<file path="src/rtl/tap_shift_buffer.sv">
// Tapped delay line of DEPTH samples (tap 0 = newest) with fill tracking, flush,
// full-ring recirculation and a registered random-access read port.
module tap_shift_buffer #(
    parameter int unsigned DATA_W = 16,
    parameter int unsigned DEPTH  = 64,
    parameter int unsigned ADDR_W = $clog2(DEPTH),
    parameter int unsigned CNT_W  = $clog2(DEPTH + 1)
) (
    input  logic              clk,
    input  logic              rst,
    input  logic              shift,
    input  logic              rot,
    input  logic              clr,
    input  logic [DATA_W-1:0] din,
    input  logic              rd_en,
    input  logic [ADDR_W-1:0] addr,
    output logic [DATA_W-1:0] dout,
    output logic              dout_vld,
    output logic              addr_err,
    output logic [CNT_W-1:0]  count,
    output logic              full
);

    localparam int unsigned LineW = DEPTH * DATA_W;

    // Stage k occupies bits [k*DATA_W +: DATA_W]; stage 0 sits in the low bits.
    logic [LineW-1:0]  stage_q, stage_d;
    logic [CNT_W-1:0]  count_q, count_d;
    logic              full_q;
    logic [DATA_W-1:0] dout_q;
    logic              dout_vld_q, addr_err_q;
    logic              in_range;

    // addr is never wider than count, so widening makes out-of-depth addresses fail too.
    assign in_range = CNT_W'(addr) < count_q;

    always_comb begin
        stage_d = stage_q;
        count_d = count_q;
        if (clr) begin
            stage_d = '0;
            count_d = '0;
        end else if (shift) begin
            stage_d = {stage_q[LineW-DATA_W-1:0], din};
            if (!full_q) begin
                count_d = count_q + CNT_W'(1);
            end
        end else if (rot && full_q) begin
            stage_d = {stage_q[LineW-DATA_W-1:0], stage_q[LineW-1 -: DATA_W]};
        end
    end

    always_ff @(posedge clk) begin
        if (rst) begin
            stage_q    <= '0;
            count_q    <= '0;
            full_q     <= 1'b0;
            dout_q     <= '0;
            dout_vld_q <= 1'b0;
            addr_err_q <= 1'b0;
        end else begin
            stage_q    <= stage_d;
            count_q    <= count_d;
            full_q     <= (count_d == CNT_W'(DEPTH));
            dout_vld_q <= rd_en;
            addr_err_q <= rd_en && !in_range;
            // Reads see pre-update contents; dout holds when no read is issued.
            if (rd_en) begin
                dout_q <= in_range ? stage_q[addr*DATA_W +: DATA_W] : '0;
            end
        end
    end

    assign dout     = dout_q;
    assign dout_vld = dout_vld_q;
    assign addr_err = addr_err_q;
    assign count    = count_q;
    assign full     = full_q;

endmodule

</file>
<file path="config.mk">
export PLATFORM = ihp-sg13g2
export DESIGN_NAME = tap_shift_buffer
export DESIGN_NICKNAME = d
export VERILOG_FILES = /design/src/rtl/tap_shift_buffer.sv
export SDC_FILE = /design/constraint.sdc
export NUM_CORES = 2
export LEC_CHECK = 0
export BUFFER_PORTS_ARGS = -buffer_cell sg13g2_buf_2
export CAP_MARGIN = 20
export CORE_MARGIN = 24
export CORE_UTILIZATION = 32
export CTS_BUF_LIST = sg13g2_buf_16
export CTS_CLUSTER_SIZE = 4
export DETAILED_ROUTE_END_ITERATION = 10
export RECOVER_POWER = 100
export SLEW_MARGIN = 5
export SYNTH_ARGS = -nofsm -noshare
export SYNTH_HDL_FRONTEND = slang
export SYNTH_SLANG_ARGS = --single-unit
</file>
<file path="constraint.sdc">
create_clock -name clk -period 3.5 [get_ports clk]
set_input_delay 0.35 -clock clk [delete_from_list [all_inputs] [get_ports clk]]
set_output_delay 0.35 -clock clk [all_outputs]
set_load 0.02 [all_outputs]
</file>
==> results.py <==
metrics = {
    "place": {
        "placed_cell_area_sq_um": 104000,
        "port_buffers": 53,
        "dp.cells": 6652,
        "place_congestion": 0.484,
        "place_hpwl_microns": 141000,
    },
    "clocking": {
        "htreeDepth": 6,
        "cts_made_buffers": 344,
        "clock-sinks": 1050,
        "cts.path.max_buffers": 4,
        "clk_latency_ps": 430,
        "cts_root_buffer": "buf_16",
        "path_clk_slew_ps": 20,
        "ctsHoldBuffers": 0,
        "cts_setup_buffers": 0,
        "cts_resized": 0,
        "cts_tree": "done",
    },
    "worst_setup_path": {
        "startpoint_type": "register",
        "critPathMaxStageDelay_ps": 560,
        "cp_data_required_time_ps": 3790,
        "slowest_stage": "a21oi_1",
        "cp-end-kind": "register",
        "crit_path_frequent_cell": "buf_1",
        "worstPathMaxFanout": 8,
        "critPathArrivalTime_ps": 2770,
        "worstSetupPathType": "register to register",
        "path_cells": "a21oi_1 > buf_1 > buf_1 > buf_1 > buf_1 > buf_1 > nand2_1 > a21oi_1",
    },
    "final_layout": {
        "layout.nets": 7026,
        "final_cell_area_sq_um": 120000,
        "area_delta_synth_final_pct": 26.0,
        "layout.cells.non_filler": 7018,
        "layout-drive-gt1-share_pct": 5.88,
        "antenna_cells": 0,
    },
    "detailed_routing": {
        "wl_metal3_microns": 86300,
        "remaining_drc_errors": 0,
        "wirelength_metal2_microns": 100000,
        "drt_iter0_drc": 2255,
        "dr.pass1.iters": 5,
        "routedWlPerCell_microns": 27.4,
        "antenna_left": 0,
        "metal4_length_microns": 5530,
        "via_count": 41800,
        "wl_microns": 192000,
        "viasPerCell": 5.95,
    },
    "sta": {
        "finalSetupViolCount": 0,
        "hold_ws_ps": 136,
        "clock_skew_ps": 19.4,
        "fmax_ghz": 0.404,
        "finalMaxSlewViolations": 0,
        "slew_headroom_pct": 64.5,
        "rsz0062_at_grt": "no",
        "hold_viol_final": 0,
        "period_minus_slack_ps": 2480,
        "fin_crit_sh_pct": 70.8,
        "worstMarginPinSlew_ps": 890,
        "drv_fanout": 1,
        "setup-tns-final_ps": 0,
    },
    "pwr": {
        "peakVddDrop_mv": 6.87,
        "power_mw": 37.9,
        "p_per_area_nw_per_um2": 316,
        "p_leak_nw": 11700,
    },
    "synthesis": {
        "synth-seq-cells": 1050,
        "ys_warn_count": 1,
        "synth_top_flop_cell": "dfrbpq_1",
        "seq_area_frac_synth_pct": 54.0,
        "synthTopCellsByCount": "2050 x nand2_1, 1050 x dfrbpq_1, 1030 x a21oi_1, 258 x buf_2, 250 x mux4_1",
        "yosys.cell_types.count": 37,
        "synth_top_cell_area_share_pct": 54.0,
        "avgSynthCellArea_sq_um": 17.8,
        "yosysTopAreaCell": "dfrbpq_1",
        "synth_cells": 5339,
        "synthesis.area_sq_um": 95200,
        "synth_most_common_cell": "nand2_1",
        "ys_top_cells_by_area": "dfrbpq_1 54%, nand2_1 16%, mux4_1 10%, a21oi_1 9.8%, buf_2 2.5%",
    },
    "hold_path": {
        "hold_class": "primary input to register",
    },
    "floorplanning": {
        "die_h_microns": 593,
        "die_w_microns": 593,
        "start_util_pct": 32.3,
        "tap_cells": 0,
        "row_count": 143,
        "fp.coreArea_sq_um": 295000,
        "ioPinCount": 54,
        "dieArea_sq_um": 352000,
    },
    "global_routing": {
        "grt_max_degree": 17,
        "grt_pass1_vias": 42300,
        "antenna_found_initial": 0,
        "grt_pass1_wl_microns": 297000,
        "track_usage_pct": 6.90,
        "grt_overflow": 0,
    },
    "job": {
        "maxCapViolCount": 0,
    },
    "outcome": {
        "violations": "fanout limit",
        "outcome": "finished with violations",
    },
}
[cells in the final DEF, fill, tap and decap left out, types with 2 or more instances in the layout]
| cell type | instances |
|---|---|
| nand3_1 | 28 |
| mux4_1 | 250 |
| o21ai_1 | 70 |
| or2_1 | 5 |
| xor2_1 | 2 |
| tiehi | 1050 |
| dfrbpq_1 | 1050 |
| nor3_1 | 35 |
| inv_1 | 6 |
| inv_2 | 2 |
| buf_16 | 365 |
| buf_1 | 704 |
| a21o_1 | 5 |
| a221oi_1 | 13 |
| a21oi_1 | 1032 |
| nand4_1 | 20 |
| and4_1 | 2 |
| nor4_1 | 7 |
| a22oi_1 | 49 |
| buf_2 | 39 |
| buf_8 | 2 |
| nand2_1 | 2050 |
| or3_1 | 5 |
| and2_1 | 12 |
| xnor2_1 | 4 |
| nor2b_1 | 18 |
| nand2b_1 | 63 |
| nor2_1 | 62 |
| mux2_1 | 61 |
[cell families (layout without fill, tap and decap cells)]
family                    after synthesis  count (layout)  synth area share (%)
DFF                                  1050            1050                  54.0
other                                   1            1050               0.00762
and+or+nand+nor                      2311            2311                  18.1
buffers and inverters                 490            1120                  5.24
AOI/OAI and AO/OA                    1170            1170                  11.4
xor gates and xnor gates                6               6                0.0915
muxes                                 311             311                  11.2
[worst paths after layout]
kind	start	to	slack, ps	cells after the start
worst min register to register	stage_q[204]	stage_q[220]	300	2
worst max-delay path	full	stage_q[480]	1020	8
worst max register to register	full	stage_q[480]	1020	8
worst min-delay path	rd_en	dout[15]	140	3
[power breakdown]
| group | internal [mW] | switching, mW |
|---|---|---|
| sequential | 16.3 | 0.00722 |
| clock | 15.1 | 5.25 |
| combinational | 0.471 | 0.784 |
[critical path, delay by kind of cell (launching register included)]
kind | cells | cell delay [ps]
AO/OA/AOI/OAI | 2 | 630
buffers and inverters | 5 | 1440
flip-flops | 1 | 190
AND/OR/NAND/NOR | 1 | 100
[flip-flops by register name (all words and copies together) (netlist names)]
| register | flops |
|---|---|
| count | 7 |
| dout_vld | 1 |
| stage_q | 1024 |
| addr_err | 1 |
| full | 1 |
| dout | 16 |
[per-layer routing]
metal   part of all wire (%)  vias up  GRT usage, %
Metal1                     -    21600             -
Metal2                    52    19300          16.7
Metal3                    45      868          11.3
Metal4                   2.9        8        0.0978
Metal5                 0.075        -             0
[metrics by stage]
step	utilization (%)	setup slack, ps
6_report	40.7	1020
5_1_grt	40.7	784
4_1_cts	40.8	1340
3_5_place_dp	35.1	951
3_3_place_gp	35.1	972
2_1_floorplan	-	2080
[layout make-up]
| class | count | area, sq um |
|---|---|---|
| repair buffers | 746 | 5520 |
| flip-flops and latches | 1050 | 51400 |
| tie cells | 1050 | 7620 |
| inverters | 8 | 50.8 |
| multi-input cells | 3798 | 38700 |
| clock buffers | 365 | 16600 |
| clock inverters | 1 | 7.26 |
| fillers | 17400 | 175000 |
No activity file was read; power rests on OpenSTA's default activity.
